The PDK used here is ASAP7 with modified .lib files: the timing, capacitance and power values were changed, while the .lef, .gds and wire RC files are unchanged. All results below are for the modified .lib, and differ from what the original PDK gives.

### src/rtl/fifo_arb_pkg.sv
// Shared types and the round-robin scan helper for the FIFO push arbiter.
package fifo_arb_pkg;

    typedef enum logic {IDLE, BURST} arb_state_t;

    localparam int RR_MAX  = 32;
    localparam int RR_IDXW = $clog2(RR_MAX);

    // First set index after 'last', wrapping n-1 -> 0; returns 'last' when vec is empty.
    function automatic int next_rr(input int last, input logic [RR_MAX-1:0] vec, input int n);
        int   idx;
        int   pick;
        logic found;
        pick  = last;
        found = 1'b0;
        for (int k = 1; k <= RR_MAX; k++) begin
            idx = last + k;
            if (idx >= n) idx = idx - n;
            if (!found && k <= n && vec[idx[RR_IDXW-1:0]]) begin
                pick  = idx;
                found = 1'b1;
            end
        end
        return pick;
    endfunction

endpackage

### src/rtl/fifo_push_arbiter_rr_picker.sv
// Round-robin pick of the next valid requester after the last grant.
// Latency: combinational.
// Backpressure: none; pure function of vec and last.
module rr_picker
    import fifo_arb_pkg::*;
#(
    parameter  int N_REQ = 4,
    localparam int IDW   = $clog2(N_REQ)
) (
    input  logic [N_REQ-1:0] vec,
    input  logic [IDW-1:0]   last,
    output logic [IDW-1:0]   pick,
    output logic             any
);

    logic [RR_MAX-1:0] vec_ext;

    // N_REQ is limited to RR_MAX requesters by the helper's vector width.
    always_comb begin
        vec_ext = RR_MAX'(vec);
        pick    = IDW'(next_rr(int'(last), vec_ext, N_REQ));
        any     = |vec;
    end

endmodule

### src/rtl/fifo_push_arbiter.sv
// Round-robin arbiter sharing one FIFO write port among N_REQ valid/ready producers.
// Latency: 1 cycle from valid to grant, pushes are combinational within a burst, 1-cycle bubble between grants.
// Backpressure: fifo_full stalls the granted producer (ready low, no push) for as long as it lasts.
module fifo_push_arbiter
    import fifo_arb_pkg::*;
#(
    parameter  int WIDTH     = 8,
    parameter  int N_REQ     = 4,
    parameter  int MAX_BURST = 4,
    localparam int IDW       = $clog2(N_REQ),
    localparam int BCW       = $clog2(MAX_BURST + 1)
) (
    input  logic                   clk,
    input  logic                   rst_n,
    input  logic [N_REQ-1:0]       req_valid,
    input  logic [N_REQ*WIDTH-1:0] req_data,
    output logic [N_REQ-1:0]       req_ready,
    input  logic                   fifo_full,
    output logic                   fifo_push,
    output logic [WIDTH-1:0]       fifo_wdata,
    output logic [IDW-1:0]         grant_id,
    output logic                   busy
);

    arb_state_t     state, state_nxt;
    logic [IDW-1:0] last_grant, last_nxt, grant_nxt, pick;
    logic [BCW-1:0] beat_cnt, beat_nxt;
    logic           any;

    rr_picker #(.N_REQ(N_REQ)) u_pick (
        .vec  (req_valid),
        .last (last_grant),
        .pick (pick),
        .any  (any)
    );

    // last_grant resets to the top index so requester 0 wins the first scan.
    always_ff @(posedge clk or negedge rst_n) begin
        if (!rst_n) begin
            state      <= IDLE;
            grant_id   <= '0;
            last_grant <= IDW'(N_REQ - 1);
            beat_cnt   <= '0;
        end else begin
            state      <= state_nxt;
            grant_id   <= grant_nxt;
            last_grant <= last_nxt;
            beat_cnt   <= beat_nxt;
        end
    end

    always_comb begin
        state_nxt  = state;
        grant_nxt  = grant_id;
        last_nxt   = last_grant;
        beat_nxt   = beat_cnt;
        req_ready  = '0;
        fifo_push  = 1'b0;
        busy       = 1'b0;
        fifo_wdata = req_data[int'(grant_id)*WIDTH +: WIDTH];
        case (state)
            IDLE: begin
                if (any) begin
                    state_nxt = BURST;
                    grant_nxt = pick;
                    last_nxt  = pick;
                    beat_nxt  = '0;
                end
            end
            BURST: begin
                busy                = 1'b1;
                req_ready[grant_id] = !fifo_full;
                fifo_push           = req_valid[grant_id] & !fifo_full;
                if (fifo_push) begin
                    beat_nxt = beat_cnt + 1'b1;
                    if (beat_cnt == BCW'(MAX_BURST - 1)) state_nxt = IDLE;
                end else if (!req_valid[grant_id]) begin
                    state_nxt = IDLE;
                end
            end
            default: state_nxt = IDLE;
        endcase
    end

endmodule

### config.mk
export PLATFORM = asap7
export DESIGN_NAME = fifo_push_arbiter
export DESIGN_NICKNAME = d
export VERILOG_FILES = /design/src/rtl/fifo_arb_pkg.sv /design/src/rtl/fifo_push_arbiter_rr_picker.sv /design/src/rtl/fifo_push_arbiter.sv
export SDC_FILE = /design/constraint.sdc
export NUM_CORES = 1
export LEC_CHECK = 0
export BUFFER_PORTS_ARGS = -buffer_cell BUFx2_ASAP7_75t_R
export CORE_MARGIN = 1
export CORE_UTILIZATION = 42
export CORNER = TC
export CTS_CLUSTER_DIAMETER = 25
export DETAILED_ROUTE_END_ITERATION = 10
export HOLD_SLACK_MARGIN = 15.0
export PLACE_DENSITY = 0.78
export SLEW_MARGIN = 40
export SYNTH_ARGS = -nofsm -noshare
export SYNTH_HDL_FRONTEND = slang
export SYNTH_SLANG_ARGS = --single-unit
export TC_NLDM_LIB_FILES = /design/modified/asap7sc7p5t_AO_RVT_TT_nldm_211120.lib /design/modified/asap7sc7p5t_INVBUF_RVT_TT_nldm_220122.lib /design/modified/asap7sc7p5t_OA_RVT_TT_nldm_211120.lib /design/modified/asap7sc7p5t_SIMPLE_RVT_TT_nldm_211120.lib /design/modified/asap7sc7p5t_SEQ_RVT_TT_nldm_220123.lib
export TNS_END_PERCENT = 10
### constraint.sdc
# times in ps, capacitances in fF
create_clock -name clk -period 190 [get_ports clk]
set_clock_uncertainty 10 [all_clocks]
set_input_delay 9.5 -clock clk [delete_from_list [all_inputs] [get_ports clk]]
set_output_delay 9.5 -clock clk [all_outputs]
set_load 0.5 [all_outputs]
### asap7_excerpts/config.mk
# From asap7/config.mk (excerpt)
# A value set with ?= is a default, which the design's own settings replace.
export DONT_USE_CELLS          = *x1p*_ASAP7* *xp*_ASAP7*
export DONT_USE_CELLS          += SDF* ICG*
export MIN_ROUTING_LAYER       ?= M2
export MIN_CLK_ROUTING_LAYER   ?= M4
export MAX_ROUTING_LAYER       ?= M7
### asap7_excerpts/tech.lef
# From asap7/lef/asap7_tech_1x_201209.lef (excerpt)
LAYER M2
  TYPE ROUTING ;
  DIRECTION HORIZONTAL ;
  WIDTH 0.018 ;
  PITCH 0.045 0.036 ;
END M2
LAYER M3
  TYPE ROUTING ;
  DIRECTION VERTICAL ;
  PITCH 0.036 ;
  WIDTH 0.018 ;
END M3
LAYER M4
  TYPE ROUTING ;
  DIRECTION HORIZONTAL ;
  PITCH 0.048 ;
  WIDTH 0.024 ;
END M4
LAYER M5
  TYPE ROUTING ;
  DIRECTION VERTICAL ;
  PITCH 0.048 ;
  WIDTH 0.024 ;
END M5
LAYER M6
  TYPE ROUTING ;
  DIRECTION HORIZONTAL ;
  PITCH 0.064 ;
  WIDTH 0.032 ;
END M6
LAYER M7
  TYPE ROUTING ;
  DIRECTION VERTICAL ;
  PITCH 0.064 ;
  WIDTH 0.032 ;
  TYPE ROUTING ;
  DIRECTION VERTICAL ;
END M7
# From asap7/lef/asap7sc7p5t_28_R_1x_220121a.lef (excerpt)
SITE asap7sc7p5t
  CLASS CORE ;
  SIZE 0.054 BY 0.270 ;
END asap7sc7p5t
### asap7_excerpts/setRC.tcl
# From asap7/setRC.tcl (excerpt)
# Resistance in kohm and capacitance in fF, per um of wire. Final timing uses extracted values instead.
set_layer_rc -layer M2 -resistance 4.62311E-02 -capacitance 1.84542E-01
set_layer_rc -layer M3 -resistance 3.63251E-02 -capacitance 1.53955E-01
set_layer_rc -layer M4 -resistance 2.03083E-02 -capacitance 1.89434E-01
set_layer_rc -layer M5 -resistance 1.93005E-02 -capacitance 1.71593E-01
set_layer_rc -layer M6 -resistance 1.18619E-02 -capacitance 1.76146E-01
set_layer_rc -layer M7 -resistance 1.25311E-02 -capacitance 1.47030E-01
set_wire_rc -signal -resistance 3.23151E-02 -capacitance 1.73323E-01
set_wire_rc -clock -resistance 5.13971E-02 -capacitance 1.44549E-01
### asap7_excerpts/modified/cells.lib
/* Modified .lib (not the original ASAP7 values) */
/* Excerpt of the modified library that the flow read. Cells: for some kinds of gate, the type with
   the most instances after synthesis of run 1. Some cells of the worst setup path after layout of
   run 1 are included. Some of that path's arcs have their delay table, with only the index points
   near the path's slews and loads. Where several tables fit an arc's edges, the slowest sets its
   delay; tables that set no delay on this path are left out. The other tables are samples, cut to
   their first index points. All files have the units and conditions of the first. Everything else
   is left out. */
/* /design/modified/asap7sc7p5t_AO_RVT_TT_nldm_211120.lib (modified) */
library (asap7sc7p5t_AO_RVT_TT_nldm_211120) {
  delay_model : table_lookup;
  capacitive_load_unit (1,ff);
  leakage_power_unit : "1pW";
  time_unit : "1ps";
  voltage_unit : "1V";
  input_threshold_pct_fall : 50;
  input_threshold_pct_rise : 50;
  nom_voltage : 0.7;
  output_threshold_pct_fall : 50;
  output_threshold_pct_rise : 50;
  slew_lower_threshold_pct_fall : 10;
  slew_lower_threshold_pct_rise : 10;
  slew_upper_threshold_pct_fall : 90;
  slew_upper_threshold_pct_rise : 90;
  lu_table_template (delay_template_7x7_x1) {
    variable_1 : input_net_transition;
    variable_2 : total_output_net_capacitance;
  }
  power_lut_template (power_template_7x7_x1) {
    variable_1 : input_transition_time;
    variable_2 : total_output_net_capacitance;
  }
  cell (AO21x1_ASAP7_75t_R) {
    area : 0.08748;
    leakage_power () {
      value : 129.826;
    }
    pin (Y) {
      direction : output;
      function : "(A1 * A2) + (B)";
      timing () {
        related_pin : "B";
        timing_sense : positive_unate;
        timing_type : combinational;
        when : "(!A1 * A2)";
        cell_fall (delay_template_7x7_x1) {
          index_1 ("5, 10");
          index_2 ("0.72, 1.44");
          values ( \
            "13.7346, 15.7484", \
            "14.5585, 16.5725" \
          );
        }
      }
      internal_power () {
        related_pin : "B";
        when : "(!A1 * !A2)";
        rise_power (power_template_7x7_x1) {
          index_1 ("5, 10");
          index_2 ("0.72, 1.44, 2.88");
          values ( \
            "0.149587, 0.155586, 0.160499", \
            "0.14343, 0.149091, 0.154183" \
          );
        }
      }
    }
    pin (A1) {
      direction : input;
      capacitance : 0.556025;
    }
    pin (A2) {
      direction : input;
      capacitance : 0.57002;
    }
    pin (B) {
      direction : input;
      capacitance : 0.570737;
    }
  }
}
/* /design/modified/asap7sc7p5t_INVBUF_RVT_TT_nldm_220122.lib (modified) */
library (asap7sc7p5t_INVBUF_RVT_TT_nldm_211120) {
  lu_table_template (delay_template_7x7_x1) {
    variable_1 : input_net_transition;
    variable_2 : total_output_net_capacitance;
  }
  cell (BUFx2_ASAP7_75t_R) {
    area : 0.0729;
    pin (Y) {
      direction : output;
      function : "A";
      timing () {
        related_pin : "A";
        timing_sense : positive_unate;
        timing_type : combinational;
        cell_fall (delay_template_7x7_x1) {
          index_1 ("5, 10, 20");
          index_2 ("1.44, 2.88");
          values ( \
            "19.0231, 22.1632", \
            "20.7589, 23.9214", \
            "24.5493, 27.6237" \
          );
        }
      }
    }
    pin (A) {
      direction : input;
      capacitance : 0.512908;
    }
  }
  cell (BUFx3_ASAP7_75t_R) {
    area : 0.08748;
    leakage_power () {
      value : 128.921;
    }
    pin (Y) {
      direction : output;
      function : "A";
    }
    pin (A) {
      direction : input;
      capacitance : 0.604406;
    }
  }
  cell (BUFx6f_ASAP7_75t_R) {
    area : 0.1458;
    pin (Y) {
      direction : output;
      function : "A";
      timing () {
        related_pin : "A";
        timing_sense : positive_unate;
        timing_type : combinational;
        cell_fall (delay_template_7x7_x1) {
          index_1 ("10, 20, 40");
          index_2 ("5.76, 11.52");
          values ( \
            "20.5343, 24.4147", \
            "24.1833, 28.0641", \
            "30.4904, 34.506" \
          );
        }
      }
    }
    pin (A) {
      direction : input;
      capacitance : 1.15476;
    }
  }
  cell (INVx1_ASAP7_75t_R) {
    area : 0.04374;
    leakage_power () {
      value : 30.1837;
    }
    pin (Y) {
      direction : output;
      function : "!A";
      timing () {
        related_pin : "A";
        timing_sense : negative_unate;
        timing_type : combinational;
        cell_rise (delay_template_7x7_x1) {
          index_1 ("5, 10, 20");
          index_2 ("0.72, 1.44");
          values ( \
            "6.76901, 9.64443", \
            "8.52537, 11.3836", \
            "11.3613, 14.9632" \
          );
        }
      }
    }
    pin (A) {
      direction : input;
      capacitance : 0.52074;
    }
  }
}
/* /design/modified/asap7sc7p5t_OA_RVT_TT_nldm_211120.lib (modified) */
library (asap7sc7p5t_OA_RVT_TT_nldm_211120) {
  lu_table_template (delay_template_7x7_x1) {
    variable_1 : input_net_transition;
    variable_2 : total_output_net_capacitance;
  }
  cell (OA21x2_ASAP7_75t_R) {
    area : 0.10206;
    leakage_power () {
      value : 126.254;
    }
    pin (Y) {
      direction : output;
      function : "(A1 * B) + (A2 * B)";
      timing () {
        related_pin : "B";
        timing_sense : positive_unate;
        timing_type : combinational;
        when : "(A1 * !A2)";
        cell_fall (delay_template_7x7_x1) {
          index_1 ("5, 10");
          index_2 ("1.44, 2.88, 5.76");
          values ( \
            "16.0635, 18.9018, 23.7979", \
            "17.7746, 20.6103, 25.5053" \
          );
        }
      }
    }
    pin (A1) {
      direction : input;
      capacitance : 0.460388;
    }
    pin (A2) {
      direction : input;
      capacitance : 0.48546;
    }
    pin (B) {
      direction : input;
      capacitance : 0.475303;
    }
  }
}
/* /design/modified/asap7sc7p5t_SIMPLE_RVT_TT_nldm_211120.lib (modified) */
library (asap7sc7p5t_SIMPLE_RVT_TT_nldm_211120) {
  lu_table_template (delay_template_7x7_x1) {
    variable_1 : input_net_transition;
    variable_2 : total_output_net_capacitance;
  }
  power_lut_template (power_template_7x7_x1) {
    variable_1 : input_transition_time;
    variable_2 : total_output_net_capacitance;
  }
  cell (AND2x2_ASAP7_75t_R) {
    area : 0.08748;
    leakage_power () {
      value : 160.271;
    }
    pin (Y) {
      direction : output;
      function : "(A * B)";
      timing () {
        related_pin : "A";
        timing_sense : positive_unate;
        timing_type : combinational;
        cell_fall (delay_template_7x7_x1) {
          index_1 ("10, 20");
          index_2 ("1.44, 2.88, 5.76");
          values ( \
            "20.856, 23.9556, 28.9874", \
            "24.4028, 27.3902, 32.4562" \
          );
        }
      }
      internal_power () {
        related_pin : "B";
        rise_power (power_template_7x7_x1) {
          index_1 ("5, 10, 20");
          index_2 ("1.44, 2.88");
          values ( \
            "0.159338, 0.166552", \
            "0.156261, 0.163395", \
            "0.150717, 0.154857" \
          );
        }
      }
    }
    pin (A) {
      direction : input;
      capacitance : 0.439827;
    }
    pin (B) {
      direction : input;
      capacitance : 0.478953;
    }
  }
  cell (NAND2x1_ASAP7_75t_R) {
    area : 0.08748;
    leakage_power () {
      value : 88.4984;
    }
    pin (Y) {
      direction : output;
      function : "(!A) + (!B)";
      timing () {
        related_pin : "A";
        timing_sense : negative_unate;
        timing_type : combinational;
        cell_rise (delay_template_7x7_x1) {
          index_1 ("5, 10, 20");
          index_2 ("0.72, 1.44");
          values ( \
            "9.23562, 11.8738", \
            "10.7623, 13.4871", \
            "14.0181, 16.6915" \
          );
        }
      }
    }
    pin (A) {
      direction : input;
      capacitance : 0.910968;
    }
    pin (B) {
      direction : input;
      capacitance : 0.911105;
    }
  }
  cell (NOR2x1_ASAP7_75t_R) {
    area : 0.08748;
    leakage_power () {
      value : 47.5964;
    }
    pin (Y) {
      direction : output;
      function : "(!A * !B)";
      timing () {
        related_pin : "A";
        timing_sense : negative_unate;
        timing_type : combinational;
        cell_rise (delay_template_7x7_x1) {
          index_1 ("5, 10, 20");
          index_2 ("0.72, 1.44");
          values ( \
            "10.4457, 13.6034", \
            "12.138, 15.3206", \
            "14.8248, 18.3663" \
          );
        }
      }
    }
    pin (A) {
      direction : input;
      capacitance : 0.781061;
    }
    pin (B) {
      direction : input;
      capacitance : 0.7934;
    }
  }
  cell (OR2x2_ASAP7_75t_R) {
    area : 0.08748;
    leakage_power () {
      value : 94.6172;
    }
    pin (Y) {
      direction : output;
      function : "(A) + (B)";
      timing () {
        related_pin : "B";
        timing_sense : positive_unate;
        timing_type : combinational;
        cell_fall (delay_template_7x7_x1) {
          index_1 ("5, 10, 20");
          index_2 ("1.44, 2.88, 5.76");
          values ( \
            "15.0085, 17.2789, 21.022", \
            "15.9051, 18.1649, 21.9232", \
            "18.0323, 20.2924, 24.0539" \
          );
        }
      }
    }
    pin (A) {
      direction : input;
      capacitance : 0.390172;
    }
    pin (B) {
      direction : input;
      capacitance : 0.400988;
    }
  }
  cell (TIEHIx1_ASAP7_75t_R) {
    area : 0.04374;
    leakage_power () {
      value : 0.859296;
    }
    pin (H) {
      direction : output;
      function : "1";
    }
  }
}
/* /design/modified/asap7sc7p5t_SEQ_RVT_TT_nldm_220123.lib (modified) */
library (asap7sc7p5t_SEQ_RVT_TT_nldm_220123) {
  lu_table_template (delay_template_7x7) {
    variable_1 : input_net_transition;
    variable_2 : total_output_net_capacitance;
  }
  power_lut_template (passive_power_template_7x1) {
    variable_1 : input_transition_time;
  }
  cell (DFFASRHQNx1_ASAP7_75t_R) {
    area : 0.37908;
    leakage_power () {
      value : 181.79;
    }
    pin (QN) {
      direction : output;
      function : "IQN";
      timing () {
        related_pin : "CLK";
        timing_sense : non_unate;
        timing_type : rising_edge;
        cell_fall (delay_template_7x7) {
          index_1 ("10, 20");
          index_2 ("1.44, 2.88, 5.76");
          values ( \
            "50.8792, 58.6036, 70.0183", \
            "53.7344, 61.4603, 72.877" \
          );
        }
      }
    }
    pin (CLK) {
      direction : input;
      capacitance : 0.541592;
      internal_power () {
        when : "(!D * !RESETN * !SETN * !QN)";
        rise_power (passive_power_template_7x1) {
          index_1 ("5, 10, 20");
          values ( \
            "0.371149, 0.36711, 0.360327" \
          );
        }
      }
    }
    pin (D) {
      direction : input;
      capacitance : 0.657164;
    }
    pin (RESETN) {
      direction : input;
      capacitance : 0.865554;
    }
    pin (SETN) {
      direction : input;
      capacitance : 1.26296;
    }
    ff (IQN,IQNN) {
      clear : "!SETN";
      clocked_on : "CLK";
      next_state : "!D";
      preset : "!RESETN";
    }
  }
}
The following results are with the modified .lib, not the original.
# ---- The excerpt's cells in the synthesized netlist of run 1
# cell_type count area_um2
set synth_cell_usage {}
lappend synth_cell_usage {AO21x1 21 1.837}
lappend synth_cell_usage {AND2x2 20 1.750}
lappend synth_cell_usage {OA21x2 11 1.123}
lappend synth_cell_usage {OR2x2 9 0.787}
lappend synth_cell_usage {INVx1 9 0.394}
lappend synth_cell_usage {DFFASRHQNx1 8 3.033}
lappend synth_cell_usage {NAND2x1 4 0.350}
lappend synth_cell_usage {NOR2x1 3 0.262}
lappend synth_cell_usage {BUFx3 2 0.175}
lappend synth_cell_usage {BUFx2 2 0.146}
lappend synth_cell_usage {TIEHIx1 1 0.044}
lappend synth_cell_usage {{other types (13)} 31 3.310}
lappend synth_cell_usage {{all cells} 121 13.209}

# ---- Worst setup path after layout of run 1, arc by arc
# With extracted wires. A load is pins plus wire; the timer also models wire resistance, so a delay can differ from the table's value at that load.
dict set report layout_path_start {
  path_type {flip-flop to output port}
  launch_clock_arrival_ps 39.5
}
# cell_type pins edges wire_delay_in_ps input_slew_ps output_load_fF arc_delay_ps out_arrival_ps
set layout_arcs {}
lappend layout_arcs {DFFASRHQNx1 {CLK -> QN} {rise -> fall} 0.0 18.7 2.51 58.9 98.4}
lappend layout_arcs {BUFx6f {A -> Y} {fall -> fall} 0.2 30.7 11.11 30.7 129.3}
lappend layout_arcs {AND2x2 {A -> Y} {fall -> fall} 0.6 19.5 0.75 22.8 152.8}
lappend layout_arcs {AO21x1 {B -> Y} {fall -> fall} 0.1 7.4 0.50 13.5 166.3}
lappend layout_arcs {OR2x2 {B -> Y} {fall -> fall} 0.0 5.7 0.52 13.7 180.0}
lappend layout_arcs {OA21x2 {B -> Y} {fall -> fall} 0.0 5.3 0.83 14.9 195.0}
lappend layout_arcs {BUFx2 {A -> Y} {fall -> fall} 0.1 9.0 0.64 18.6 213.7}
dict set report layout_path_end {
  arrival_ps 213.8
  required_time_ps 170.5
  setup_slack_ps -43.3
}

The following results are with the modified .lib, not the original.
==> reports/results.ini, run 1 <==
[sta]
slew_viol_final=0
setup_viol=19
fmax_mhz=4290
tightest_slew_ps=53.1
min_period_over_period_pct=123
finalCriticalPeriod_ps=233
hold-worst-slack_ps=17.3
relSlewSlack_pct=83.4
setup_slack_ps=-43.3
rsz0062_at_grt=true
fin_tns_setup_ps=-497
hold_viol=0

[drt]
num_vias=1387
totalWireLength_um=340
dr.first_iter.drc_count=29
ant_nets=0
firstDrtPassIters=3
avgViaCountPerCell=5.80
drc=0
wire_per_inst_um=1.42

[finish]
diodes=0
drive_gt1_share_pct=63.3
syn_to_final_growth_pct=52.7
nets=240
mostFrequentLayoutCells=64 x BUFx2, 21 x AO21x1, 20 x AND2x2, 11 x OA21x2
post-route-util_pct=67.1
fillers=188
mostFrequentLayoutCell=BUFx2
fin_cells=239

[run_status]
violations=setup timing
status=finished with violations

[logic_synthesis]
yosysUniqueCellTypes=24
syn_inst=121
syn-cell-area_um2=13.2
syn_area_per_cell_um2=0.109
seq_area_frac_synth_pct=23.0
ys_ff_latch=8
yosysWarningCount=1

[place]
dp.final_hpwl_um=290
placed_cells=227
port_buffers=54
dpl_worst_slack_ps=-11.9
gp_congestion=0.486

[clock_tree]
clock_latency_ps=39
cts_tree=built
cts_root_buf=BUFx2
cts.sinks=8
path_clk_slew_ps=19
clock_path_buffers=2
cts_buffers=3
htreeDepth=1

[global_route]
grt_overflow=0
grt_pass1_wl_um=585
grt_pass1_vias=1391
track_usage_pct=7.54
grt_max_degree=20

[floorplan]
num_io_pins=55
dieWidth_um=7.61
die_area_um2=57.9
core_area_um2=30.0
start_util_pct=44.0
fp-row-count=20
die_h_um=7.61

[power_and_ir_drop]
peakVddDrop_uv=16100
power_leakage_nw=12.1
powerDensity_nw_per_um2=35700

[critical_path]
path_depth=6
reg2reg_depth=5
path_max_fanout=18
rrSetupSlack_ps=-15
cp_slowest_stage_delay_ps=59
cp-start-kind=register
path_cells=BUFx6f > AND2x2 > AO21x1 > OR2x2 > OA21x2 > BUFx2
r2r_start=grant_id[0]
end_kind=output pin
worstReg2RegEnd=beat_cnt[2]
worstSetupEndpoint=fifo_wdata[2]
critPathLaunch=grant_id[0]
critPathTopFamily=flip-flops
crit_slowest_cell=DFFASRHQNx1
required_ps=171
crit_buf_inv=2
crit_type=reg -> out
cp.arrival_ps=214

[flow_run]
drv_cap=0

[worst_hold_path]
hp-class=in -> reg

[per-stage QoR]
step	instance area [µm²]	total power, mW
final	20.2	0.719
after global routing	20.2	0.747
after global placement	19.2	0.655
after floorplan	13.5	0.504
after detailed placement	19.2	0.662
after CTS	20.1	0.721
[repair_timing]
action                                  4_1_cts  5_1_grt
hold endpoints to repair                     14        0
pin swaps                                     5        2
endpoints found under the setup margin       20       22
setup buffers                                 1        0
cloned                                        0        0
resized for setup                             5        1
hold buffers                                  8        0
[cell families (layout without fill, tap and decap cells)]
group / after synthesis / in the layout / share of synthesized area, %
other: 1 / 8 / 0.331
AOI/OAI and AO/OA: 45 / 45 / 34.2
buffers and inverters: 15 / 86 / 6.51
and+or+nand+nor: 52 / 52 / 36.0
DFF: 8 / 8 / 23.0
[area by class of cell]
cell class	count	area, µm²	area share [%]
multi-input combinational	97	9.27	46.0
tap	40	1.17	5.78
clock buffer	3	0.219	1.08
inverter	11	0.598	2.96
tie	8	0.350	1.74
timing repair buffer	72	5.53	27.4
sequential	8	3.03	15.0
[registers in the layout, summed over array words and instances, names as in the netlist]
register	flops
last_grant	2
grant_id	2
state	1
beat_cnt	3
[report_power, final]
group,internal [mW],switching [mW]
registers,0.108,0.0309
clock network,0.0234,0.0192
logic,0.368,0.170
total,0.499,0.220
[how the worst min path moves through the flow]
stage          slack, ps  depth (start not counted)    startpoint            end
2_1_floorplan        -23                          0         rst_n  last_grant[0]
3_3_place_gp           7                          1         rst_n    beat_cnt[2]
3_5_place_dp           7                          1         rst_n    beat_cnt[0]
4_1_cts               16                          5  req_valid[3]  last_grant[1]
5_1_grt               19                          5  req_valid[2]  last_grant[0]
6_report              17                          5  req_valid[3]  last_grant[1]
[synth_stat cells]
library cell / count / area share, %
AND2x2: 20 / 13
AND3x1: 7 / 4.6
AO21x1: 21 / 14
AO21x2: 2 / 1.5
AO22x1: 1 / 0.99
AOI21x1: 1 / 0.88
BUFx2: 2 / 1.1
BUFx3: 2 / 1.3
DFFASRHQNx1: 8 / 23
INVx1: 9 / 3.0
INVx3: 2 / 1.1
NAND2x1: 4 / 2.6
NOR2x1: 3 / 2.0
NOR2x2: 1 / 1.1
NOR3x1: 1 / 1.2
OA211x2: 2 / 1.8
OA21x2: 11 / 8.5
OAI21x1: 5 / 4.4
OAI22x1: 2 / 2.2
OR2x2: 9 / 6.0
OR3x1: 2 / 1.3
OR3x2: 1 / 0.77
OR4x1: 4 / 3.1
TIEHIx1: 1 / 0.33
[worst reg2reg max path, stage delays in order (launching register included)]
cell         delay [ps]
DFFASRHQNx1          59
BUFx6f               26
OA21x2               26
OAI22x1              29
AND3x1               30
AO21x2               11
[routing by layer]
metal | vias up | routed length (µm) | part of all wire [%] | global-route usage [%]
M7 | - | 0 | 0 | 0
M6 | 0 | 0 | 0 | 0
M5 | 0 | 25 | 7.4 | 3.46
M4 | 30 | 37 | 11 | 2.47
M3 | 95 | 165 | 49 | 16.2
M2 | 698 | 112 | 33 | 14.7
M1 | 564 | - | - | -
Power figures use the tool's default switching activity.
==> run 2, diff against run 1 <==
--- a/config.mk
+++ b/config.mk
@@ -7,12 +7,12 @@
 export LEC_CHECK = 0
 export BUFFER_PORTS_ARGS = -buffer_cell BUFx2_ASAP7_75t_R
 export CORE_MARGIN = 1
-export CORE_UTILIZATION = 42
+export CORE_UTILIZATION = 46
 export CORNER = TC
 export CTS_CLUSTER_DIAMETER = 25
 export DETAILED_ROUTE_END_ITERATION = 10
 export HOLD_SLACK_MARGIN = 15.0
-export PLACE_DENSITY = 0.78
+export PLACE_DENSITY = 0.81
 export SLEW_MARGIN = 40
 export SYNTH_ARGS = -nofsm -noshare
 export SYNTH_HDL_FRONTEND = slang
==> constraint.sdc (replaced) <==
# times in ps, capacitances in fF
create_clock -name clk -period 235 [get_ports clk]
set_clock_uncertainty 10 [all_clocks]
set_input_delay 11.75 -clock clk [delete_from_list [all_inputs] [get_ports clk]]
set_output_delay 11.75 -clock clk [all_outputs]
set_load 5 [all_outputs]
The following results are with the modified .lib, not the original.
==> run 2 against run 1 <==
  * Utilization increased by 7.9 points
  * Critical endpoint is now fifo_wdata[5]
  * Worst setup slack improved by 29 ps
  * Sequential power decreased by 15%
  * Non-clock buffer count decreased by 3
  * Sequential share of layout area decreased by 0.16 points
  * Worst hold slack improved by 1.4 ps
  * Clock-buffer cell count unchanged
  * Combinational power increased by 3%
  * Total power decreased by 2.4%
  * The run still ends with setup timing unresolved
  * Global-route usage increased by 0.62 points
  * Largest power group unchanged
==> reports/results.ini, run 2 (synthesized netlist as in run 1, its figures left out) <==
[finish]
diodes=0  ; unchanged
post-route-util_pct=75.1  ; +7.9 points
top_register=beat_cnt
mostFrequentLayoutCell=BUFx2
mostFrequentLayoutCells=57 x BUFx2, 21 x AO21x1, 19 x AND2x2, 11 x OA21x2
nets=237  ; -1.3%
largest_register_ffs=3  ; unchanged
syn_to_final_growth_pct=54.3
drive_gt1_share_pct=61.2  ; -2.1 points
top_regs=beat_cnt (3), grant_id (2), last_grant (2)

[sta]
setup_viol=9  ; -10
setup_slack_ps=-14.2  ; +29.1 ps
min_period_over_period_pct=106
fmax_mhz=4010
hold_viol=0  ; unchanged
finalCriticalPeriod_ps=249
rsz0062_at_grt=true
fin_tns_setup_ps=-78.4  ; +419 ps
tightest_slew_ps=62.6  ; +9.52 ps
relSlewSlack_pct=80.4  ; -3.0 points
slew_viol_final=0  ; unchanged

[run_status]
violations=setup timing
status=finished with violations

[critical_path]
cp-start-kind=register
end_kind=output pin
critPathTopFamily=flip-flops
critPathLaunch=grant_id[0]
crit_slowest_cell=DFFASRHQNx1
cp_slowest_stage_delay_ps=65  ; +6 ps
path_max_fanout=10  ; -8
crit_type=reg -> out
cp.arrival_ps=227  ; +14 ps
crit_buf_inv=2  ; unchanged
required_ps=213  ; +43 ps
r2r_start=grant_id[0]
path_cells=BUFx6f > AND2x2 > AO21x1 > OR2x2 > OA21x2 > BUFx2

[clock_tree]
cts_root_buf=BUFx2
cts_tree=built
cts.sinks=8  ; unchanged
clock_latency_ps=40  ; about the same
clock_path_buffers=2  ; unchanged
cts_buffers=3  ; unchanged
path_clk_slew_ps=19  ; about the same
htreeDepth=1  ; unchanged

[drt]
ant_nets=0  ; unchanged
wire_per_inst_um=1.46  ; +2.7%
totalWireLength_um=342  ; +0.59%
dr.first_iter.drc_count=35  ; +21%
firstDrtPassIters=2  ; -1
num_vias=1384  ; -0.22%
drc=0  ; unchanged
avgViaCountPerCell=5.91  ; +1.9%

[global_route]
grt_max_degree=20  ; unchanged
grt_pass1_vias=1359  ; -2.3%
grt_pass1_wl_um=562  ; -3.9%
track_usage_pct=8.16  ; +0.62 points
grt_overflow=0  ; unchanged

[floorplan]
start_util_pct=48.7  ; +4.7 points
core_area_um2=27.1  ; -9.6%
fp-row-count=19  ; -5.0%
die_area_um2=54.1  ; -6.5%
dieWidth_um=7.36  ; -3.3%
die_h_um=7.36  ; -3.3%
num_io_pins=55  ; unchanged

[place]
gp_congestion=0.492  ; +1.3%
port_buffers=54  ; unchanged
dp.final_hpwl_um=273  ; -5.9%

[power_and_ir_drop]
peakVddDrop_uv=17000  ; +5.4%
power_leakage_nw=12.5  ; +3.8%
powerDensity_nw_per_um2=34400  ; -3.5%

[flow_run]
drv_cap=0  ; unchanged

[worst_hold_path]
min_from=req_valid[3]
hp-class=in -> reg

[run 2: worst paths after layout]
path | endpoint | slack, ps | depth (start not counted)
max | fifo_wdata[5] | -14 | 6
min | grant_id[0] | 19 | 5
max reg2reg | beat_cnt[1] | 14 | 7
min reg2reg | last_grant[1] | 49 | 1
max in group asynchronous | last_grant[0] | 151 | 5
min in group asynchronous | beat_cnt[1] | 29 | 5
[run 2: report_power, final]
group          leakage (nW)  switching (mW)  internal (mW)
clock                 0.129          0.0146         0.0188
combinational          11.6           0.211          0.340
sequential            0.835          0.0295         0.0871
total                  12.5           0.256          0.446
[run 2: cell type report]
type	instances	area (µm²)
inverter	11	0.569
multi-input combinational	97	9.33
sequential	8	3.03
timing repair buffer	69	5.77
fill	147	6.77
tie	8	0.350
clock buffer	3	0.219
tap	38	1.11
[run 2: tightest hold or removal path, cell delays in order]
cell and delay, ps:
BUFx2 19, INVx3 9, AND3x1 21, OR4x1 13
OAI21x1 8
[run 2: routing by layer]
| layer | up-vias | wire, µm | global-route usage, % |
|---|---|---|---|
| M7 | - | 0 | 0 |
| M6 | 0 | 0 | 0 |
| M1 | 558 | - | - |
| M2 | 700 | 119 | 16.5 |
| M3 | 98 | 159 | 16.9 |
| M4 | 28 | 37 | 2.58 |
| M5 | 0 | 26 | 3.79 |
[run 2: metrics by stage]
step           cell area [µm²]  cells  total power, mW  hold slack, ps  setup slack [ps]
2_1_floorplan             13.5    128            0.482           -20.9              24.0
3_3_place_gp              18.5    219            0.575            8.50              18.8
3_5_place_dp              18.5    219            0.579            8.60              15.9
4_1_cts                   19.9    234            0.652            18.9             -13.2
5_1_grt                   20.4    234            0.724            20.1             -20.4
6_report                  20.4    234            0.702            18.6             -14.2
[run 2: timing repair]
action / in CTS / in global routing
hold endpoints to repair: 14 / 0
endpoints found under the setup margin: 11 / 10
hold buffers: 9 / 0
gates resized for setup: 7 / 21
pin swaps: 1 / 1
setup buffers: 3 / 0
